## config.mk

```make
export PLATFORM = asap7
export DESIGN_NAME = cdda_audio_out
export DESIGN_NICKNAME = d
export VERILOG_FILES = /design/src/rtl/cdda_audio_out.sv
export SDC_FILE = /design/constraint.sdc
export NUM_CORES = 2
export LEC_CHECK = 0
export BUFFER_PORTS_ARGS = -buffer_cell BUFx2_ASAP7_75t_R
export CORE_AREA = 1 1 66.7 66.9
export CORNER = TC
export DETAILED_ROUTE_END_ITERATION = 7
export DIE_AREA = 0 0 67.7 67.9
export PLACE_DENSITY = 0.57
export SLEW_MARGIN = 20
export SYNTH_ARGS = -nofsm -noshare
export SYNTH_HDL_FRONTEND = slang
export SYNTH_SLANG_ARGS = --single-unit
```

## constraint.sdc

```tcl
# times in ps, capacitances in fF
create_clock -name clk -period 1300 [get_ports clk]
set_input_delay 65 -clock clk [delete_from_list [all_inputs] [get_ports clk]]
set_output_delay 65 -clock clk [all_outputs]
set_load 2 [all_outputs]
```

## src/rtl/cdda_audio_out.sv

```systemverilog
// cdda_audio_out -- CD-DA audio streamer on the AVR external SRAM bus.
//
// Firmware pushes 16-bit stereo PCM (little-endian, L then R) byte by byte
// into a FIFO. The block serialises one stereo frame every 1024 clk cycles.
// The output format is 64fs: BCK = clk/16 and LRCK = clk/1024, and each
// 16-bit sample is sent MSB first in slots 0-15 of its half-frame.
//
// Ports:
//   clk, rst         2x CPU clock (45.1584 MHz); synchronous active-high reset
//   sram_a/d_in/cs/oe/we   AVR SRAM-bus slave; 4-byte window at BASE_ADDR
//   sram_d_out       read data while selected and oe, else 0
//   sram_wait        always 0
//   irq              level refill request (IRQ_EN & EN & FIFO below half)
//   bck, lrck, sdat  serial audio outputs
//
// Register map (offset = sram_a[1:0]):
//   0 DATA   W push byte, R 0
//   1 STATUS R {UNDERRUN, OVF, full, empty, low, stg_valid, 2'b0}
//            W 1 to bit 7 / bit 6 clears the sticky flag
//   2 LEVEL  R min(count>>2, 255)
//   3 CTRL   R/W [0]EN [1]MUTE [2]FLUSH(self-clearing) [3]IRQ_EN
//
// Bus handshake: one CPU access holds sram_we for two clk cycles. The write
// acts only on the first clk of sel&sram_we (rising-edge detect). Reads are
// purely combinational and have no side effects.
module cdda_audio_out #(
  parameter logic [15:0] BASE_ADDR  = 16'hFF00,
  parameter int          FIFO_DEPTH = 256
) (
  input  logic        clk,
  input  logic        rst,
  input  logic [15:0] sram_a,
  input  logic [7:0]  sram_d_in,
  output logic [7:0]  sram_d_out,
  input  logic        sram_cs,
  input  logic        sram_oe,
  input  logic        sram_we,
  output logic        sram_wait,
  output logic        irq,
  output logic        bck,
  output logic        lrck,
  output logic        sdat
);

  localparam int AW = $clog2(FIFO_DEPTH);
  localparam int CW = AW + 1;

  // ---------------- bus decode ----------------
  logic       sel;
  logic [1:0] off;
  logic       wr_lvl, wr_q, wr_stb;
  logic       wr_data, wr_status, wr_ctrl, flush;

  assign sel       = sram_cs && (sram_a[15:2] == BASE_ADDR[15:2]);
  assign off       = sram_a[1:0];
  assign wr_lvl    = sel && sram_we;
  assign wr_stb    = wr_lvl && !wr_q;
  assign wr_data   = wr_stb && (off == 2'd0);
  assign wr_status = wr_stb && (off == 2'd1);
  assign wr_ctrl   = wr_stb && (off == 2'd3);
  assign flush     = wr_ctrl && sram_d_in[2];

  assign sram_wait = 1'b0;

  // ---------------- state ----------------
  logic          en_q, en_d, mute_q, mute_d, irq_en_q, irq_en_d;
  logic          under_q, under_d, ovf_q, ovf_d;
  logic [7:0]    mem_q [FIFO_DEPTH];
  logic [AW-1:0] wr_ptr_q, wr_ptr_d, rd_ptr_q, rd_ptr_d;
  logic [CW-1:0] count_q, count_d;
  logic          popping_q, popping_d;
  logic [1:0]    pop_idx_q, pop_idx_d;
  logic [31:0]   stg_q, stg_d;      // {R_hi, R_lo, L_hi, L_lo}
  logic          stg_valid_q, stg_valid_d;
  logic [31:0]   frame_q, frame_d;  // {R, L}
  logic [9:0]    cnt_q, cnt_d;
  logic          sdat_q, sdat_d;

  // ---------------- derived flags ----------------
  logic          full, empty, low, run;
  logic          push, pop, start_pop, frame_load;
  logic [1:0]    pidx;
  logic [10:0]   count_ext;
  logic [8:0]    level_raw;
  logic [7:0]    level;
  logic [7:0]    status;

  assign full      = (count_q == CW'(FIFO_DEPTH));
  assign empty     = (count_q == '0);
  assign low       = (count_q < CW'(FIFO_DEPTH / 2));
  assign count_ext = 11'(count_q);
  assign level_raw = count_ext[10:2];
  assign level     = (level_raw > 9'd255) ? 8'hFF : level_raw[7:0];
  assign status    = {under_q, ovf_q, full, empty, low, stg_valid_q, 2'b00};

  // A push in the same cycle as FLUSH is discarded along with the contents.
  assign push      = wr_data && !full && !flush;

  // Staging refill: start once 4 bytes are available, then keep popping
  // one byte per cycle until the whole stereo frame has been taken.
  assign start_pop = en_q && !stg_valid_q && !popping_q && (count_q >= CW'(4));
  assign pop       = (popping_q || start_pop) && !flush;
  assign pidx      = popping_q ? pop_idx_q : 2'd0;

  // EN must be set both now and after this edge for the streamer to keep
  // running; a CTRL write clearing EN zeroes the phase on that same edge.
  assign en_d       = wr_ctrl ? sram_d_in[0] : en_q;
  assign mute_d     = wr_ctrl ? sram_d_in[1] : mute_q;
  assign irq_en_d   = wr_ctrl ? sram_d_in[3] : irq_en_q;
  assign run        = en_q && en_d;
  assign frame_load = run && (cnt_q == 10'd1023);

  // ---------------- next state ----------------
  logic [15:0] smp;
  logic        sbit;

  always_comb begin
    wr_ptr_d    = wr_ptr_q;
    rd_ptr_d    = rd_ptr_q;
    count_d     = count_q;
    popping_d   = popping_q;
    pop_idx_d   = pop_idx_q;
    stg_d       = stg_q;
    stg_valid_d = stg_valid_q;
    frame_d     = frame_q;
    under_d     = under_q;
    ovf_d       = ovf_q;
    cnt_d       = run ? cnt_q + 10'd1 : 10'd0;

    if (wr_status && sram_d_in[7]) under_d = 1'b0;
    if (wr_status && sram_d_in[6]) ovf_d   = 1'b0;
    if (wr_data && full && !flush) ovf_d   = 1'b1;

    if (push) wr_ptr_d = wr_ptr_q + AW'(1);
    if (pop) begin
      rd_ptr_d = rd_ptr_q + AW'(1);
      stg_d[{pidx, 3'b000} +: 8] = mem_q[rd_ptr_q];
      if (pidx == 2'd3) begin
        popping_d   = 1'b0;
        pop_idx_d   = 2'd0;
        stg_valid_d = 1'b1;
      end else begin
        popping_d = 1'b1;
        pop_idx_d = pidx + 2'd1;
      end
    end
    count_d = count_q + CW'(push) - CW'(pop);

    if (frame_load) begin
      if (stg_valid_q) begin
        frame_d     = stg_q;
        stg_valid_d = 1'b0;
      end else begin
        frame_d = '0;
        under_d = 1'b1;
      end
    end

    if (flush) begin
      wr_ptr_d    = '0;
      rd_ptr_d    = '0;
      count_d     = '0;
      popping_d   = 1'b0;
      pop_idx_d   = 2'd0;
      stg_valid_d = 1'b0;
    end
  end

  // Serial bit for the slot starting now: slot = cnt[8:4], bit 15-slot of
  // the current channel, zero in slots 16-31 and when muted.
  always_comb begin
    smp    = cnt_q[9] ? frame_q[31:16] : frame_q[15:0];
    sbit   = !cnt_q[8] && smp[~cnt_q[7:4]] && !mute_q;
    sdat_d = sdat_q;
    if (!run) sdat_d = 1'b0;
    else if (cnt_q[3:0] == 4'd0) sdat_d = sbit;
  end

  // ---------------- registers ----------------
  always_ff @(posedge clk) begin
    if (push) mem_q[wr_ptr_q] <= sram_d_in;
  end

  always_ff @(posedge clk) begin
    if (rst) begin
      wr_q        <= 1'b0;
      en_q        <= 1'b0;
      mute_q      <= 1'b0;
      irq_en_q    <= 1'b0;
      under_q     <= 1'b0;
      ovf_q       <= 1'b0;
      wr_ptr_q    <= '0;
      rd_ptr_q    <= '0;
      count_q     <= '0;
      popping_q   <= 1'b0;
      pop_idx_q   <= 2'd0;
      stg_q       <= '0;
      stg_valid_q <= 1'b0;
      frame_q     <= '0;
      cnt_q       <= 10'd0;
      sdat_q      <= 1'b0;
    end else begin
      wr_q        <= wr_lvl;
      en_q        <= en_d;
      mute_q      <= mute_d;
      irq_en_q    <= irq_en_d;
      under_q     <= under_d;
      ovf_q       <= ovf_d;
      wr_ptr_q    <= wr_ptr_d;
      rd_ptr_q    <= rd_ptr_d;
      count_q     <= count_d;
      popping_q   <= popping_d;
      pop_idx_q   <= pop_idx_d;
      stg_q       <= stg_d;
      stg_valid_q <= stg_valid_d;
      frame_q     <= frame_d;
      cnt_q       <= cnt_d;
      sdat_q      <= sdat_d;
    end
  end

  // ---------------- outputs ----------------
  assign bck  = cnt_q[3];
  assign lrck = cnt_q[9];
  assign sdat = sdat_q;
  assign irq  = irq_en_q && en_q && low;

  always_comb begin
    sram_d_out = 8'h00;
    if (sel && sram_oe) begin
      case (off)
        2'd1:    sram_d_out = status;
        2'd2:    sram_d_out = level;
        2'd3:    sram_d_out = {4'b0000, irq_en_q, 1'b0, mute_q, en_q};
        default: sram_d_out = 8'h00;
      endcase
    end
  end

endmodule

```

== Word-level counts from Yosys, hierarchy flattened ==
Memories as Yosys holds them, arrays and structs flattened. A register that Yosys moved wholly into a read port is not among the register bits.
Index checks and enable logic that the tools add are counted.

* Register bits: 110
* RAM bits: 2,048
* Output and inout bits: 13
* Word-level logic and storage cells: 102
* Memories: 1

* Add/subtract/negate cells: 7
* Magnitude comparators: 4
* Eq/ne operators: 7
* Shifts and indexed selects: 2
* Mux-type cells: 25
* Bitwise gates (word level): 2
* Reductions and logical operators: 38

{| class="wikitable"
|+ Memories
! name !! words !! bits a word !! rd ports !! clocked after Yosys merged registers in !! write ports !! RTL line !! text
|-
| mem_q || 256 || 8 || 1 || 1 || 1 || 68 || <nowiki>logic [7:0] mem_q [FIFO_DEPTH];</nowiki>
|}

{| class="wikitable"
|+ Operators with widths
! cell !! number
|-
| $bwmux 32 || 1
|-
| $mux 32 || 1
|-
| $mux 8 || 4
|-
| $shift 8x7->32 const A || 1
|-
| $shiftx 8x7->32 || 1
|-
| $logic_and 1x1->1 || 24
|-
| $pmux 8 s3 || 1
|-
| $add 8x1->8 const B || 2
|-
| $mux 16 || 1
|-
| $eq 14x14->1 const B || 1
|-
| $mux 1 || 14
|-
| $add 10x1->10 const B || 1
|-
| $eq 10x10->1 const B || 1
|-
| $add 9x1->9 || 1
|-
| $eq 9x9->1 const B || 1
|-
| $ge 9x3->1 const B || 1
|-
| $logic_not 9->1 || 1
|-
| $lt 9x8->1 const B || 1
|-
| $sub 9x1->9 || 1
|-
| $gt 7x8->1 const B || 1
|-
| $logic_not 1->1 || 7
|-
| $neg 5->7 || 1
|-
| $eq 2x2->1 const B || 3
|-
| $lt 4x5->1 const B || 1
|-
| other kinds (11) || 13
|}

== Depth between registers and ports, before layout ==
* Word-level depth: 11
* Gate-level depth with buffers: 16
* Depth with buffers taken out: 14

== Worst setup path after synthesis ==
Ideal clock, no wire load.

* Kind: reg-to-reg
* Start: register count_q[1]
* End: register count_q[8]
* Arrival time: 480.4 ps
* Path slack: 802.3 ps
* Cell stages (with the launch flop): 16
* Cell sequence: DFFHQNx1 AND4x1 AND3x1 NOR2x1 AND2x4 BUFx6f XNOR2x2 NOR2x1 FAx1 OA21x2 AO21x1 AND3x1 INVx1 OA21x2 XNOR2x2 AND2x2

* Cells in the longest elaborated chain, start to end: 6
* Elaborated cells between the ends (all ways): 10
* Those cells by class: add/sub (2); order compare (1); eq/ne (1); reduce/logical (6)

{| class="wikitable"
|+ RTL lines
! what !! RTL line !! text
|-
| from (decl) || 70 || <nowiki>logic [CW-1:0] count_q, count_d;</nowiki>
|-
| from (signal assigned) || 211 || <nowiki>count_q <= count_d;</nowiki>
|-
| $eq 9x9->1 || 88 || <nowiki>assign full = (count_q == CW'(FIFO_DEPTH));</nowiki>
|-
| $logic_not 1->1 || 97 || <nowiki>assign push = wr_data && !full && !flush;</nowiki>
|-
| $logic_and 1x1->1 (2 in series) || 97 ||
|-
| $add 9x1->9 || 147 || <nowiki>count_d = count_q + CW'(push) - CW'(pop);</nowiki>
|-
| $sub 9x1->9 (*) || 147 ||
|}

Every way passes the cells marked *; elsewhere a longest branch is shown, timed or not.
A chain may end at the register's enable or synchronous reset.

==> out/metrics.cfg <==
[timing]
fmaxAchievable_mhz = 1220
finalClockSkew_ps = 17.5
final.period_utilization_pct = 62.9
finalWorstPathRequiredPeriod_ps = 818
rsz0062_at_grt = false
final-max-slew-violation-count = 0
hold_violations = 0
worst_slew_margin_rel_pct = 11.9
setup_total_negative_slack_ps = 0
worst_slew_pin_slew_ps = 282
setup_violations = 0

[run]
maxCapViolations = 0

[final_layout]
final-seq-area_sq_um = 632
antenna_cells = 0
design_area_sq_mm = 0.00153
area_of_the_multi_input_gates_sq_um = 738
p_r_area_growth_vs_syn_pct = 1.41
num-nets-final = 11100
drive_above_1_share_pct = 31.1
post-route-util_pct = 35.4
nFillCells = 19100

[global_routing]
largest_net_degree_at_the_start_of_global_routing = 131
grt_pass1_vias = 89700
globalRouteOverflowTotal = 0
grt_pass1_wl_um = 59300
track_usage_pct = 10.6

[synthesis]
most_frequent_cells_after_synthesis = NAND2x1_ASAP7_75t_R (2522), DFFHQNx1_ASAP7_75t_R (2166), OA21x2_ASAP7_75t_R (1711)
syn-cell-area_sq_mm = 0.00151
ys_ff_latch = 2166
yosys_most_used_dff = DFFHQNx1_ASAP7_75t_R
synth_async_sr_flop_share_pct = 0
yosysUniqueCellTypes = 44
synth_largest_area_cell = DFFHQNx1_ASAP7_75t_R
synth.top_cell.area_share_pct = 42.0
synth.yosys.warnings = 1
synth.top_cells.by_area = DFFHQNx1_ASAP7_75t_R (42%), NAND2x1_ASAP7_75t_R (15%), OA21x2_ASAP7_75t_R (12%)
most_common_cell_in_the_synthesized_netlist = NAND2x1_ASAP7_75t_R
post_synth_inst_count = 11800
synth_area_per_cell_sq_um = 0.128
synth-seq-area-share_pct = 42.0
syn-num-nets = 11800

[critical_path]
setup.worst_path.end_class = register
worst-path-max-fanout = 79
required_time_at_the_endpoint_of_the_critical_path_ps = 1419
data_arrival_time_of_the_critical_path_ps = 937
timing.critical_path.from_type = register
cp_slowest_cell = DFFHQNx3_ASAP7_75t_R
timing.critical_path.slowest_cell_delay_ps = 117
worstRegToRegCells = 11
worstPathCellList = BUFx10 > BUFx24 > BUFx6f > AND2x2 > OA211x2 > OR5x1 > AO21x1 > AO32x1 > AND3x1 > AO221x1 > OA211x2
worst-r2r-setup-slack_ps = 482
critPathKind = reg2reg
timing.critical_path.mode_cell = OA211x2_ASAP7_75t_R
rr_endpoint = stg_q[28]$_SDFFE_PP0P_

[route]
route.vias.total = 107000
routed_m2_length_um = 16600
drc = 0
detail_route.wl_per_cell_um = 3.58
drt-initial-drc-count = 2561
m4_length_um = 4860
antenna_violating_nets_post_route = 0
detailedRoute.firstPassIterationCount = 6
m3RoutedLength_um = 20200
post_drt_via_cell_ratio = 8.98
finalWirelength_um = 42500

[floorplan]
design.portCount = 42
vertical_die_dimension_um = 67.9
die_w_um = 67.7
placeableCoreArea_sq_mm = 0.00431
floorplan.die_area_sq_mm = 0.00460
floorplan.initialDensity_pct = 34.9
core.rowCount = 243

[clock_network]
quantity_of_hold_fixing_buffers_added_after_cts = 39
root_buffer = BUFx16f_ASAP7_75t_R
cts_max_level = 3
tritoncts_clock_tree = done
clock_latency_ps = 136
cts.sinks = 2166
cts_post_setup_buffers_inserted = 0
clk_pin_slew_worst_paths_ps = 19
ctsResizeCount = 0
deepest_clock_path_buffer_count = 4
cts_buffers = 122

[placement]
buffer_ports.inserted = 40
place_hpwl_um = 25200
dpl_cell_area_sq_mm = 0.00145
place_congestion = 0.572

[hold_path]
worstHoldStart = sram_d_in[1]
timing.hold.worst.class = in2reg
timing.hold.worst_path_depth = 4
min_delay_worst_endpoint = mem_q[109][1]$_DFFE_PP_

[power]
peakVddDrop_uv = 1630
pwr_density_cell_mw_per_mm2 = 2540
seq_power_share_pct = 50.8
p_int_mw = 3.09
static-leakage-power_nw = 1670
p_switching_mw = 0.780
clkPwrFrac_pct = 47.9
netSwitchingFraction_pct = 20.1
power.combinational.fraction_pct = 1.3

[outcome]
run_status = completed

## final cells by class
| class | instances | share of cell area [%] |
|---|---|---|
| tap | 731 | 1.40 |
| sequential | 2166 | 41.4 |
| clock buffer | 192 | 4.25 |
| clock inverter | 31 | 0.244 |
| multi-input combinational | 7631 | 48.4 |
| timing repair buffer | 236 | 1.81 |
| tie | 1 | 0.00286 |
| inverter | 889 | 2.56 |
## per-layer routing
metal	GRT usage, %	part of all wire (%)	up-vias
M7	0	0	-
M3	21.3	48	6924
M6	0	0	0
M4	3.12	11	436
M5	1.53	2.1	0
M2	25.5	39	61200
M1	-	-	38100
## worst max-delay path: cells and delay by family, from the launching register on
kind                   cells  cell delay, ps
AO/OA/AOI/OAI              5             225
flip-flops                 1             117
buffers and inverters      3             173
AND/OR/NAND/NOR            3             159
## power by group through the flow
stage | Combinational [mW] | Sequential, mW | Clock, mW
final | 0.0497 | 1.97 | 1.86
after global placement | 0.0453 | 2.04 | 0
after detailed placement | 0.0455 | 2.04 | 0
after floorplan | 0.0373 | 2.04 | 0
after global routing | 0.0517 | 1.96 | 1.92
after CTS | 0.0482 | 1.97 | 1.86
## state kept, by name, summed over array words and instances, names as in the netlist, 2 cells and up, named ones only
signal	flops
cnt_q	10
count_q	9
frame_q	32
mem_q	2048
pop_idx_q	2
rd_ptr_q	8
stg_q	32
wr_ptr_q	8
## stage by stage
step	cells	power, mW	setup WS [ps]	hold slack, ps
floorplan	11800	2.07	802	50.6
global placement	11600	2.08	587	52.9
detailed placement	11600	2.08	585	53.5
CTS	11900	3.88	560	1.37
global route	11900	3.94	472	1.13
finish	11900	3.88	482	17.2
## logic make-up after synthesis
logic type | Yosys count | share of synthesized area [%]
flops | 2166 | 42.0
buf+inv | 2008 | 9.01
simple gates | 3863 | 23.0
other cells | 1 | 0.00291
compound gates | 3747 | 25.8
xor+xnor | 20 | 0.213
fa+ha+maj | 1 | 0.0136
## placed cells by master (no fill, tap or decap), types with 6 or more instances in the layout
master,netlist,routed
INVx1_ASAP7_75t_R,888,885
OA211x2_ASAP7_75t_R,872,872
BUFx4f_ASAP7_75t_R,9,22
NAND2x1_ASAP7_75t_R,2522,2522
XNOR2x2_ASAP7_75t_R,15,15
AOI22x1_ASAP7_75t_R,14,14
AND3x1_ASAP7_75t_R,495,495
BUFx10_ASAP7_75t_R,0,38
AOI21x1_ASAP7_75t_R,20,20
OR2x2_ASAP7_75t_R,122,122
DFFHQNx1_ASAP7_75t_R,2166,2160
BUFx24_ASAP7_75t_R,0,130
BUFx6f_ASAP7_75t_R,76,38
OR3x1_ASAP7_75t_R,168,168
BUFx2_ASAP7_75t_R,798,83
AND2x2_ASAP7_75t_R,163,163
OA21x2_ASAP7_75t_R,1711,1711
AND4x1_ASAP7_75t_R,35,35
INVx3_ASAP7_75t_R,0,21
OR4x1_ASAP7_75t_R,139,139
OR5x1_ASAP7_75t_R,41,41
BUFx16f_ASAP7_75t_R,0,13
BUFx3_ASAP7_75t_R,203,98
AO33x2_ASAP7_75t_R,39,39
AO21x1_ASAP7_75t_R,967,967
AO32x1_ASAP7_75t_R,10,10
OAI21x1_ASAP7_75t_R,33,33
AO221x1_ASAP7_75t_R,26,26
AOI211x1_ASAP7_75t_R,27,27
AND5x2_ASAP7_75t_R,7,7
NOR2x1_ASAP7_75t_R,117,117
NAND2x2_ASAP7_75t_R,43,43
AND5x1_ASAP7_75t_R,6,6
OA22x2_ASAP7_75t_R,7,7
## how the worst max path moves through the flow
stage,startpoint,endpoint,slack [ps],cells past startpoint
after floorplan,count_q[1]$_SDFF_PP0_,count_q[8]$_SDFF_PP0_,802,15
after global placement,register,stg_q[29]$_SDFFE_PP0P_,587,9
after detailed placement,register,stg_q[29]$_SDFFE_PP0P_,585,9
after CTS,register,stg_q[29]$_SDFFE_PP0P_,560,9
after global routing,register,stg_q[28]$_SDFFE_PP0P_,472,11
final,register,stg_q[28]$_SDFFE_PP0P_,482,11
No activity file was read; power rests on OpenSTA's default activity.
